`src/rtl/apsr_it_if.sv`:
```
// Signal bundle between the retire stage and the APSR/ITSTATE controller.
// The master drives retire-side controls; the slave returns flags and IT condition state.
interface apsr_it_if;
    logic       it_load;
    logic [3:0] it_firstcond;
    logic [3:0] it_mask;
    logic       instr_retire;
    logic       exec_passed;
    logic [3:0] flag_we;
    logic [3:0] flag_in;
    logic       msr_we;
    logic [3:0] msr_nzcv;
    logic       it_flush;
    logic [3:0] instr_cond;
    logic [3:0] cond;
    logic [3:0] apsr_reg_nzcv;
    logic [7:0] itstate;
    logic       in_it;
    logic       last_in_it;
    logic       it_err;

    modport master (
        output it_load, it_firstcond, it_mask, instr_retire, exec_passed, flag_we, flag_in,
               msr_we, msr_nzcv, it_flush, instr_cond,
        input  cond, apsr_reg_nzcv, itstate, in_it, last_in_it, it_err
    );

    modport slave (
        input  it_load, it_firstcond, it_mask, instr_retire, exec_passed, flag_we, flag_in,
               msr_we, msr_nzcv, it_flush, instr_cond,
        output cond, apsr_reg_nzcv, itstate, in_it, last_in_it, it_err
    );
endinterface

```
`src/rtl/apsr_it_ctrl.sv`:
```
// APSR NZCV flag register and Thumb ITSTATE sequencer.
// Supplies the active condition code and flags illegal or rejected IT loads.
module apsr_it_ctrl (
    input logic      clk,
    input logic      rst_n,
    apsr_it_if.slave bus
);

    logic [7:0] itstate_q, itstate_d;
    logic [3:0] nzcv_q, nzcv_d;
    logic       it_err_q, it_err_d;
    logic       in_it;
    logic       load_ok;

    always_comb begin
        in_it   = (itstate_q[3:0] != 4'b0000);
        load_ok = bus.it_load && !in_it && (bus.it_firstcond != 4'b1111)
                  && (bus.it_mask != 4'b0000);
    end

    always_comb begin
        itstate_d = itstate_q;
        if (bus.it_flush) begin
            itstate_d = 8'h00;
        end else if (bus.it_load) begin
            if (load_ok) begin
                itstate_d = {bus.it_firstcond, bus.it_mask};
            end
        end else if (bus.instr_retire && in_it) begin
            // Mask shifts left into cond[0]; the block ends once only the terminator bit remains.
            if (itstate_q[2:0] == 3'b000) begin
                itstate_d = 8'h00;
            end else begin
                itstate_d = {itstate_q[7:5], itstate_q[3:0], 1'b0};
            end
        end
    end

    always_comb begin
        it_err_d = bus.it_load && !load_ok;
    end

    always_comb begin
        nzcv_d = nzcv_q;
        if (bus.msr_we) begin
            nzcv_d = bus.msr_nzcv;
        end else if (bus.instr_retire && bus.exec_passed) begin
            for (int i = 0; i < 4; i++) begin
                if (bus.flag_we[i]) begin
                    nzcv_d[i] = bus.flag_in[i];
                end
            end
        end
    end

    always_ff @(posedge clk) begin
        if (!rst_n) begin
            itstate_q <= 8'h00;
            nzcv_q    <= 4'b0000;
            it_err_q  <= 1'b0;
        end else begin
            itstate_q <= itstate_d;
            nzcv_q    <= nzcv_d;
            it_err_q  <= it_err_d;
        end
    end

    assign bus.itstate       = itstate_q;
    assign bus.apsr_reg_nzcv = nzcv_q;
    assign bus.it_err        = it_err_q;
    assign bus.in_it         = in_it;
    assign bus.last_in_it    = (itstate_q[3:0] == 4'b1000);
    assign bus.cond          = in_it ? itstate_q[7:4] : bus.instr_cond;

endmodule

```
`src/flat_wrapper.sv`:
```
// flat-port wrapper written by rule: the top's interface ports become plain ports
module apsr_it_ctrl_flat 
  (clk, rst_n, bus_it_load, bus_it_firstcond, bus_it_mask, bus_instr_retire, bus_exec_passed, bus_flag_we, bus_flag_in, bus_msr_we, bus_msr_nzcv, bus_it_flush, bus_instr_cond, bus_cond, bus_apsr_reg_nzcv, bus_itstate, bus_in_it, bus_last_in_it, bus_it_err);
  apsr_it_if bus_i ();
  input logic clk;
  input logic rst_n;
  input wire logic [$bits(bus_i.it_load)-1:0] bus_it_load;
  input wire logic [$bits(bus_i.it_firstcond)-1:0] bus_it_firstcond;
  input wire logic [$bits(bus_i.it_mask)-1:0] bus_it_mask;
  input wire logic [$bits(bus_i.instr_retire)-1:0] bus_instr_retire;
  input wire logic [$bits(bus_i.exec_passed)-1:0] bus_exec_passed;
  input wire logic [$bits(bus_i.flag_we)-1:0] bus_flag_we;
  input wire logic [$bits(bus_i.flag_in)-1:0] bus_flag_in;
  input wire logic [$bits(bus_i.msr_we)-1:0] bus_msr_we;
  input wire logic [$bits(bus_i.msr_nzcv)-1:0] bus_msr_nzcv;
  input wire logic [$bits(bus_i.it_flush)-1:0] bus_it_flush;
  input wire logic [$bits(bus_i.instr_cond)-1:0] bus_instr_cond;
  output wire logic [$bits(bus_i.cond)-1:0] bus_cond;
  output wire logic [$bits(bus_i.apsr_reg_nzcv)-1:0] bus_apsr_reg_nzcv;
  output wire logic [$bits(bus_i.itstate)-1:0] bus_itstate;
  output wire logic [$bits(bus_i.in_it)-1:0] bus_in_it;
  output wire logic [$bits(bus_i.last_in_it)-1:0] bus_last_in_it;
  output wire logic [$bits(bus_i.it_err)-1:0] bus_it_err;
  assign bus_i.it_load = bus_it_load;
  assign bus_i.it_firstcond = bus_it_firstcond;
  assign bus_i.it_mask = bus_it_mask;
  assign bus_i.instr_retire = bus_instr_retire;
  assign bus_i.exec_passed = bus_exec_passed;
  assign bus_i.flag_we = bus_flag_we;
  assign bus_i.flag_in = bus_flag_in;
  assign bus_i.msr_we = bus_msr_we;
  assign bus_i.msr_nzcv = bus_msr_nzcv;
  assign bus_i.it_flush = bus_it_flush;
  assign bus_i.instr_cond = bus_instr_cond;
  assign bus_cond = bus_i.cond;
  assign bus_apsr_reg_nzcv = bus_i.apsr_reg_nzcv;
  assign bus_itstate = bus_i.itstate;
  assign bus_in_it = bus_i.in_it;
  assign bus_last_in_it = bus_i.last_in_it;
  assign bus_it_err = bus_i.it_err;
  apsr_it_ctrl u_core (.clk(clk), .rst_n(rst_n), .bus(bus_i));
endmodule
```
`config.mk`:
```
export PLATFORM = ihp-sg13g2
export DESIGN_NAME = apsr_it_ctrl_flat
export DESIGN_NICKNAME = d
export VERILOG_FILES = /design/src/rtl/apsr_it_if.sv /design/src/rtl/apsr_it_ctrl.sv /design/src/flat_wrapper.sv
export SDC_FILE = /design/constraint.sdc
export NUM_CORES = 1
export LEC_CHECK = 0
export BUFFER_PORTS_ARGS = -buffer_cell sg13g2_buf_2
export CAP_MARGIN = 20
export CORE_AREA = 35 35 98 101
export CTS_CLUSTER_SIZE = 8
export DETAILED_ROUTE_END_ITERATION = 8
export DIE_AREA = 0 0 133 136
export HOLD_SLACK_MARGIN = 0.12
export PLACE_DENSITY = 0.66
export SYNTH_ARGS = -nofsm -noshare
export SYNTH_HDL_FRONTEND = slang
export SYNTH_SLANG_ARGS = --single-unit
```
`constraint.sdc`:
```
create_clock -name clk -period 1.3 [get_ports clk]
set_input_delay 0.26 -clock clk [delete_from_list [all_inputs] [get_ports clk]]
set_output_delay 0.26 -clock clk [all_outputs]
set_load 0.02 [all_outputs]
```
* Word-level counts from Yosys, hierarchy flattened
Cells that the tools add are included.
Cells by class: equal/unequal tests 3, multiplexer cells 11, bitwise logic cells 1, reductions and logical operators 25
Operators with widths (number):
- 8-bit two-way mux | 4
- 2-bit nonzero test | 7
- 4-bit two-way mux | 3
- 2-bit AND reduction | 5
- 4-bit nonzero test | 2
- 1-bit logical AND | 6
- 4-bit == test, second input constant | 1
- 1-bit two-way mux | 4
- 4-bit != test, second input constant | 1
- 3-bit zero test | 1
- 3-bit AND reduction | 1
- 1-bit zero test | 2
- 2-bit by 1-bit != test with 1-bit output, second input constant | 1
- 2-bit OR reduction | 1
- 1-bit inverter | 1
Word-level totals: register bits 13, bits of input ports 31, output and inout port bits 19, logic and storage cells 47

* Longest topological paths before layout
Gate-level depths: netlist (run 1).
depth in word-level cells 7, gate-level depth with buffers 5, gate-level depth less buffers 4

* Least setup slack after synthesis (run 1)
Ideal clock, no wire load.
path type register -> register, start register u_core.itstate_q[3], in the netlist u_core.bus.itstate[3], end register u_core.itstate_q[1], in the netlist u_core.bus.itstate[1], library setup time 133 ps, data arrival time 1064 ps, data required time 1167 ps, setup slack 103 ps, stages on the path, launching flop included 5, buffers on the path 0, path through dfrbpq_1 > nor4_2 > and4_2 > or2_2 > a221oi_1
On the way: longest elaborated chain between the ends 7
RTL lines:
- start, declared | RTL line apsr_it_ctrl.sv:9 | logic [7:0] itstate_q, itstate_d;
- start signal, assigned | RTL line apsr_it_ctrl.sv:62 | itstate_q <= itstate_d;
- 4-bit nonzero test * | RTL line apsr_it_ctrl.sv:16 | in_it = (itstate_q[3:0] != 4'b0000);
- 1-bit zero test | RTL line apsr_it_ctrl.sv:17 | load_ok = bus.it_load && !in_it && (bus.it_firstcond != 4'b1111)
- 1-bit logical AND (2 in series) | RTL line apsr_it_ctrl.sv:17
- 1-bit logical AND | RTL line apsr_it_ctrl.sv:18 | && (bus.it_mask != 4'b0000);
- 2-bit by 1-bit != test with 1-bit output (no line)
- 2-bit AND reduction (no line) *
Every way passes the cells marked *; elsewhere a longest branch is shown, timed or not. A chain may end at the register's enable or synchronous reset.

* Final worst setup path (run 1)
start register u_core.itstate_q[0], in the netlist u_core.bus.itstate[0], end output port bus_cond[2]
On the way: longest elaborated chain between the ends 2
RTL lines:
- 4-bit nonzero test | RTL line apsr_it_ctrl.sv:16
- 4-bit two-way mux | RTL line apsr_it_ctrl.sv:73 | assign bus.cond = in_it ? itstate_q[7:4] : bus.instr_cond;
- end, declared | RTL line flat_wrapper.sv:18 | output wire logic [$bits(bus_i.cond)-1:0] bus_cond;
No other way between the ends.

==> results of run 1 <==
critical path, cell delays in order, from the launching register on:
cell	delay [ns]
dfrbpq_2	0.22
nor4_2	0.17
buf_4	0.16
mux2_2	0.19
buf_8	0.09
what timing repair did:
action / CTS / global route
pin swaps: 0 / 1
setup buffers: 2 / 3
gates resized for setup: 5 / 6
endpoints found under the setup margin: 4 / 4
hold endpoints to repair: 0 / 0
hold buffers: 0 / 0
registers in the layout, indices dropped and copies added (netlist names):
name,count
u_core.bus.apsr_reg_nzcv,4
u_core.bus.it_err,1
u_core.bus.itstate,8
cell type report:
type | instances | area (um^2) | share of cell area (%)
clock buffer | 3 | 27.2 | 1.32
clock inverter | 1 | 5.44 | 0.264
inverter | 3 | 16.3 | 0.792
multi-input combinational | 61 | 717 | 34.7
sequential | 13 | 644 | 31.2
tie | 13 | 94.3 | 4.57
timing repair buffer | 57 | 559 | 27.1
how the worst min path moves through the flow:
stage,endpoint,from,cells past startpoint
after floorplan,u_core.bus.apsr_reg_nzcv[0],rst_n,1
after global placement,u_core.bus.itstate[7],u_core.bus.itstate[7],2
after detailed placement,u_core.bus.itstate[6],u_core.bus.itstate[6],2
after CTS,u_core.bus.itstate[5],bus_it_firstcond[1],3
after global routing,u_core.bus.itstate[5],bus_it_firstcond[1],3
final,u_core.bus.itstate[5],bus_it_firstcond[1],3
cells by family (layout without fill, tap and decap cells):
group / Yosys count / after routing
AO/OA/AOI/OAI: 13 / 13
buffers and inverters: 5 / 64
flip-flops: 13 / 13
multiplexers: 12 / 12
other: 1 / 13
AND/OR/NAND/NOR: 36 / 36
metal layers:
metal / routed length, um / share of wire (%) / vias to the layer above
Metal1: - / - / 432
Metal4: 61 / 1.3 / 0
Metal3: 1790 / 39 / 13
Metal5: 0 / 0 / -
Metal2: 2790 / 60 / 314
power breakdown:
| group | switching [W] | internal, W |
|---|---|---|
| Clock | 0.0000850 | 0.0000489 |
| Combinational | 0.000121 | 0.000136 |
| Sequential | 0.0000100 | 0.000565 |
| Total | 0.000216 | 0.000750 |
metrics by stage:
stage / TNS [ns] / setup WS, ns / util (%)
CTS: 0 / 0.00878 / 52.3
finish: 0 / 0.0486 / 54.2
global placement: 0 / 0.146 / 50.8
global route: -0.0457 / -0.0145 / 54.2
floorplan: 0 / 0.103 / -
detailed placement: 0 / 0.0908 / 50.8
placed cells by master (no fill, tap or decap), types with 2 or more instances in the layout:
master,n
mux2_1,8
nand4_1,3
a221oi_1,4
tiehi,13
dfrbpq_1,9
and2_1,5
buf_2,48
nand2b_1,5
mux2_2,4
buf_1,7
o21ai_1,5
dfrbpq_2,4
buf_8,3
inv_1,4
buf_4,2
a21oi_1,3
nand2_1,3
nor2_1,5
nand3_1,8
==> results_dict.tcl, run 1 <==
set metrics [dict create \
    status "finished clean" \
    drt_iter0_markers 58 \
    r2r_end "u_core.bus.itstate[2]" \
    grt_pass1_wl_mm 6.36 \
    ys_seq_area_share_pct 45.8 \
    startpoint_type "flip-flop" \
    cts_tree "done" \
    cts_made_buffers 3 \
    synthMuxAreaShare_pct 16.2 \
    gp_congestion 0.534 \
    core_area_um2 3800 \
    relSlewSlack_pct 91.4 \
    fin_total_pwr_w 0.000966 \
    grt_overflow 0 \
    grt_max_degree 9 \
    period_share_pct 96.3 \
    fillers 233 \
    h-tree-depth 1 \
    die_width_um 133 \
    synthTopCellsByCount "13 x dfrbpq_1, 8 x mux2_1, 8 x nand3_1" \
    taps 0 \
    synth_cell_types 23 \
    dpl.cell_count 142 \
    hold_viol_final 0 \
    cp_data_required_time_ns 1.04 \
    fmax_mhz 799 \
    grt_pass1_vias 823 \
    synth.most_common_cell "dfrbpq_1" \
    die_area_um2 18100 \
    drive_gt1_share_pct 43.0 \
    diodes 0 \
    hpwl_mm 3.93 \
    hold_path.class "in2reg" \
    timing.rr.start "u_core.bus.itstate[0]" \
    worstSetupStartpoint "u_core.bus.itstate[0]" \
    ys_top_cells_by_area "dfrbpq_1 46%, mux2_1 10%, mux2_2 5.7%" \
    finalInstanceArea_um2 2060 \
    ys.flop_type "dfrbpq_1" \
    r2r_slack_ns 0.11 \
    cts-root-buf "buf_2" \
    grt_util_all_layers_pct 3.35 \
    grt_util_metal2_pct 9.20 \
    path_clk_slew_ns 0.08 \
    rsz0062_at_grt "yes" \
    routedWlPerCell_um 30.8 \
    drv_fanout 0 \
    initial_core_util_pct 36.6 \
    netlist_instances 80 \
    post_dp_cell_area_um2 1930 \
    synth-xor-area-share_pct 0 \
    synth_comb_area_leader "simple AND/OR/NAND/NOR gates" \
    fin_skew_ns 0.00213 \
    clock-sinks 13 \
    final_cell_count_no_fill 151 \
    clk_latency_ns 0.17 \
    yosys.area_share.simple_pct 25.2 \
    synth-seq-cells 13 \
    firstDrtPassIters 4 \
    synth_compound_area_share_pct 10.2 \
    synthesis.area_um2 1390 \
    powerDensity_nw_per_um2 468 \
    synth_top_area_share_pct 45.8 \
    num_vias 759 \
    grtUsagemetal4_pct 0 \
    crit_fanout 6 \
    dieHeight_um 136 \
    cts_buffer_depth 2 \
    crit_type "reg2out" \
    whs_ns 0.258 \
    end_kind "output pin" \
    num_rows 16 \
    antenna_found_initial 0 \
    antenna_left 0 \
    r2r_cells 6 \
    min_period_ns 1.25 \
    yosys.area.top_type "dfrbpq_1" \
    drt_wl_total_mm 4.65 \
    busiest_layer "Metal2" \
    portBuffers 49 \
    nets 183 \
    route.detailed.drc 0 \
    syn_avg_cell_area_um2 17.4 \
    yosys_warnings 1 \
    finalSetupViolations 0 \
    io_pins 50 \
    vdd_drop_max_uv 3280 \
    max-cap-violations 0 \
    grtUsagemetal3_pct 4.73 \
    leakage_nw 120 \
    crit_arrival_ns 0.99 \
    worst_slew_pin_slew_ns 0.215 \
    endpoint "bus_cond[2]" \
    area_growth_syn_to_layout_pct 48.2 \
    slew_violations 0 \
    viasPerCell 5.03 \
]
Note: power is estimated with default switching activity, not from simulation.
==> run 2: changes to the inputs <==
--- a/config.mk
+++ b/config.mk
@@ -8,11 +8,13 @@
 export BUFFER_PORTS_ARGS = -buffer_cell sg13g2_buf_2
 export CAP_MARGIN = 20
 export CORE_AREA = 35 35 98 101
+export CTS_BUF_LIST = sg13g2_buf_8 sg13g2_buf_16
 export CTS_CLUSTER_SIZE = 8
 export DETAILED_ROUTE_END_ITERATION = 8
 export DIE_AREA = 0 0 133 136
 export HOLD_SLACK_MARGIN = 0.12
 export PLACE_DENSITY = 0.66
+export REMOVE_ABC_BUFFERS = 1
 export SYNTH_ARGS = -nofsm -noshare
 export SYNTH_HDL_FRONTEND = slang
 export SYNTH_SLANG_ARGS = --single-unit
==> run 2 against run 1 <==
Effect of this change:
- combinational power down 11%
- sequential share of layout area up 0.41 points
- fmax up 2.8%
- via count up 4.1%
- sequential power up 1%
- count of clock-buffer cells in the layout unchanged
- design area down 1.8%
- non-clock buffer count down 4
- largest cell class unchanged
- critical path depth unchanged
==> results_dict.tcl, run 2 (synthesis results as in run 1) <==
set metrics [dict create \
    critPathMaxStageDelay_ns 0.22 \
    path_cells "nor4_2 > buf_4 > mux2_2 > buf_2" \
    slew_violations 0 \
    grt_overflow 0 \
    area_growth_syn_to_layout_pct 45.5 \
    critPathBufInv 2 \
    finalInstanceArea_um2 2020 \
    portBuffers 49 \
    drive_gt1_share_pct 42.9 \
    startpoint_type "flip-flop" \
    post_dp_cell_area_um2 1930 \
    num_rows 16 \
    hpwl_mm 4.06 \
    grt_max_degree 9 \
    cts-root-buf "buf_8" \
    relSlewSlack_pct 90.7 \
    die_area_um2 18100 \
    firstDrtPassIters 4 \
    final_cell_mix "49 x buf_2, 13 x tiehi, 11 x dfrbpq_1, 8 x nand3_1, 8 x mux2_1" \
    powerDensity_nw_per_um2 535 \
    drt_wl_total_mm 4.66 \
    taps 0 \
    fin_skew_ns 0.00152 \
    fin_total_pwr_w 0.00108 \
    routedWlPerCell_um 31.7 \
    clk_latency_ns 0.13 \
    core_area_um2 3800 \
    dr_wl_metal3_mm 1.81 \
    worst_slew_pin_slew_ns 0.233 \
    die_width_um 133 \
    h-tree-depth 1 \
    min_period_ns 1.22 \
    fillers 233 \
    fmax_mhz 821 \
    wl_metal2_mm 2.77 \
    hold_buffers 0 \
    dieHeight_um 136 \
    gp_congestion 0.535 \
    nets 179 \
    diodes 0 \
    period_share_pct 93.7 \
    cpLargestDelayFamily "buffers and inverters" \
    final_common_cell "buf_2" \
    cts_tree "done" \
    clock-sinks 13 \
    drv_fanout 0 \
    leakage_nw 121 \
    finalSetupViolations 0 \
    grt_util_all_layers_pct 3.39 \
    grt_pass1_wl_mm 6.43 \
    cts_made_buffers 3 \
    end_kind "output pin" \
    vdd_drop_max_uv 4080 \
    hold_viol_final 0 \
    cp_data_required_time_ns 1.04 \
    crit_arrival_ns 0.96 \
    viasPerCell 5.37 \
    largest_register_ffs 8 \
    rsz0062_at_grt "no" \
    cp_slowest_cell "dfrbpq_1" \
    num_vias 790 \
    crit_fanout 7 \
    status "finished clean" \
    path_clk_slew_ns 0.03 \
    final.setup.tns_ns 0 \
    hold_path.class "in2reg" \
    antenna_left 0 \
    initial_core_util_pct 36.6 \
    antenna_found_initial 0 \
    io_pins 50 \
    crit_type "reg2out" \
    drt_iter0_markers 63 \
    max-cap-violations 0 \
    route.detailed.drc 0 \
    cts_buffer_depth 2 \
    wl_metal4_um 73 \
    grt_pass1_vias 827 \
]
run 2: cell count changes in the layout (fill, tap and decap cells not counted), sizes merged:
cell and delta:
buf -4
run 2: path summary, 6_finish.rpt:
kind / from / end / slack (ns) / cells after the start
max: u_core.bus.itstate[1] / bus_cond[3] / 0.08 / 4
min: rst_n / u_core.bus.apsr_reg_nzcv[3] / 0.32 / 2
max reg2reg: u_core.bus.itstate[1] / u_core.bus.itstate[2] / 0.11 / 6
min reg2reg: u_core.bus.itstate[7] / u_core.bus.itstate[7] / 0.32 / 2
run 2: stage by stage:
stage / setup WS [ns] / std cells / hold WS (ns) / util, %
2_1_floorplan: 0.0252 / 90 / 0.347 / -
3_3_place_gp: 0.125 / 142 / 0.310 / 50.8
3_5_place_dp: 0.0822 / 142 / 0.320 / 50.8
4_1_cts: 0.0114 / 146 / 0.316 / 52.8
5_1_grt: 0.0150 / 147 / 0.325 / 53.2
6_report: 0.0822 / 147 / 0.322 / 53.2
run 2: layout make-up:
type                            count  area [um^2]  share of cell area (%)
Clock buffer                        3         70.8                    3.49
Inverter                            3         16.3                   0.806
Timing Repair Buffer               53          481                    23.7
Clock inverter                      1         5.44                   0.269
Multi-Input combinational cell     61          717                    35.4
Tie cell                           13         94.3                    4.66
Sequential cell                    13          640                    31.6
run 2: where the power goes:
part | internal (W) | total (W) | switching [W]
Combinational | 0.000114 | 0.000228 | 0.000114
Sequential | 0.000571 | 0.000583 | 0.0000120
Clock | 0.000173 | 0.000271 | 0.0000986
run 2: per-layer routing:
metal   GRT usage, %  share of wire [%]  up-vias
Metal1             -                  -      426
Metal2          9.28                 59      350
Metal3          4.81                 39       14
Metal4             0                1.6        0
Metal5             0                  0        -
run 2: repair_timing:
action	4_1_cts	5_1_grt
setup buffers	0	1
pin swaps	0	1
setup endpoints to repair	4	4
gates cloned	0	0
gates resized for setup	1	3
==> run 3: changes to the inputs <==
--- a/config.mk
+++ b/config.mk
@@ -13,6 +13,7 @@
 export DETAILED_ROUTE_END_ITERATION = 8
 export DIE_AREA = 0 0 133 136
 export HOLD_SLACK_MARGIN = 0.12
+export MAX_ROUTING_LAYER = Metal4
 export PLACE_DENSITY = 0.66
 export REMOVE_ABC_BUFFERS = 1
 export SYNTH_ARGS = -nofsm -noshare
==> run 3 against run 2 <==
Effect of this change:
- core utilization unchanged
- final cell count unchanged
- combinational power about the same
- register-to-register slack hardly changed
- largest power group unchanged
==> results_dict.tcl, run 3 (synthesis results as in run 1) <==
set metrics [dict create \
    core_area_um2 3800 \
    num_rows 16 \
    final_common_cell "buf_2" \
    timing.rr.start "u_core.bus.itstate[1]" \
    startpoint_type "flip-flop" \
    powerDensity_nw_per_um2 536 \
    grt_pass1_vias 831 \
    viasPerCell 5.29 \
    final.setup.tns_ns 0 \
    r2r_slack_ns 0.10 \
    endpoint "bus_cond[3]" \
    crit_arrival_ns 0.96 \
    fmax_mhz 818 \
    cts-root-buf "buf_8" \
    cp_slowest_cell "dfrbpq_1" \
    layout_setup_ws_ns 0.0782 \
    worstSetupStartpoint "u_core.bus.itstate[1]" \
    h-tree-depth 1 \
    routedWlPerCell_um 31.8 \
    critPathMaxStageDelay_ns 0.22 \
    fillers 233 \
    dpl.cell_count 142 \
    hold_path.class "in2reg" \
    final_cell_count_no_fill 147 \
    path_clk_slew_ns 0.03 \
    cp_data_required_time_ns 1.04 \
    crit_type "reg2out" \
    num_vias 778 \
    route.detailed.drc 0 \
    clock-sinks 13 \
    grt_pass1_wl_mm 6.44 \
    drive_gt1_share_pct 42.9 \
    portBuffers 49 \
    hpwl_mm 4.06 \
    cts_tree "done" \
    power.share.sequential_pct 53.8 \
    antenna_left 0 \
    crit_fanout 7 \
    multi_input_area_um2 717 \
    pwr-share-comb_pct 21.2 \
    drv_fanout 0 \
    diodes 0 \
    dieHeight_um 136 \
    die_width_um 133 \
    nets 179 \
    r2r_end "u_core.bus.itstate[2]" \
    min_period_ns 1.22 \
    intPower_w 0.000858 \
    area_growth_syn_to_layout_pct 45.5 \
    pre_cts_ws_ns 0.0822 \
    path_cells "nor4_2 > buf_4 > mux2_2 > buf_2" \
    cts_made_buffers 3 \
    grt_overflow 0 \
    slew_violations 0 \
    seq_area_um2 640 \
    final_cell_mix "49 x buf_2, 13 x tiehi, 11 x dfrbpq_1, 8 x nand3_1, 8 x mux2_1" \
    whs_ns 0.322 \
    p_clk_share_pct 25.1 \
    dr_wl_metal3_mm 1.79 \
    antenna_found_initial 0 \
    taps 0 \
    finalSetupViolations 0 \
    status "finished clean" \
    end_kind "output pin" \
    grt_util_all_layers_pct 4.71 \
    die_area_um2 18100 \
    worst_slew_pin_slew_ns 0.247 \
    period_share_pct 94.0 \
    clk_latency_ns 0.13 \
    hold_viol_final 0 \
    switchingPower_w 0.000227 \
    io_pins 50 \
    r2r_cells 6 \
    drt_iter0_markers 29 \
    max-cap-violations 0 \
    cts_buffer_depth 2 \
    gp_congestion 0.664 \
    vdd_drop_max_uv 4110 \
    firstDrtPassIters 4 \
    relSlewSlack_pct 90.2 \
    wl_metal2_mm 2.84 \
    fin_skew_ns 0.00163 \
    drt_wl_total_mm 4.67 \
    leakage_nw 121 \
    rsz0062_at_grt "no" \
    wl_metal4_um 37 \
    initial_core_util_pct 36.6 \
    grt_max_degree 9 \
    largest_register_ffs 8 \
    holdPathStages 2 \
    fin_util_pct 53.2 \
    switching_share_pct 20.9 \
]
run 3: worst min-delay path by stage:
stage / startpoint / end / slack (ns)
5_1_grt: rst_n / u_core.bus.apsr_reg_nzcv[3] / 0.32
6_report: rst_n / u_core.bus.apsr_reg_nzcv[3] / 0.32
3_3_place_gp: u_core.bus.itstate[7] / u_core.bus.itstate[7] / 0.31
2_1_floorplan: rst_n / u_core.bus.apsr_reg_nzcv[0] / 0.35
3_5_place_dp: u_core.bus.itstate[6] / u_core.bus.itstate[6] / 0.32
4_1_cts: bus_it_firstcond[2] / u_core.bus.itstate[6] / 0.32
run 3: layer usage:
layer	global-route usage, %	vias up	part of all wire, %
Metal1	-	424	-
Metal2	9.25	348	61
Metal3	4.83	6	38
Metal4	0	0	0.79
Metal5	-	-	0
run 3: metrics by stage:
step	total power [W]	area, um^2
floorplan	0.000709	1460
detailed placement	0.000813	1930
finish	0.00109	2020
global route	0.00113	2020
CTS	0.00109	2010
global placement	0.000807	1930
run 3: power groups by stage:
stage,registers (W),clock network [W],logic (W)
finish,0.000583,0.000272,0.000230
detailed placement,0.000588,0,0.000225
floorplan,0.000598,0,0.000112
global placement,0.000587,0,0.000220
CTS,0.000582,0.000280,0.000227
global route,0.000585,0.000291,0.000251
run 3: what timing repair did:
item / 4_1_cts / 5_1_grt
resized for setup: 1 / 3
hold buffers: 0 / 0
setup buffers: 0 / 1
pin swaps: 0 / 1
setup endpoints to repair: 4 / 4
gates cloned: 0 / 0
run 3: critical path, delay by kind of cell, from the launching register on:
kind | cells | cell delay, ns
buf+inv | 2 | 0.26
flops | 1 | 0.22
mux | 1 | 0.18
simple gates | 1 | 0.16
run 3: layout make-up:
class	count	share of cell area, %
clock buffer	3	3.49
inverter	3	0.806
multi-input combinational	61	35.4
sequential	13	31.6
clock inverter	1	0.269
timing repair buffer	53	23.7
tie	13	4.66
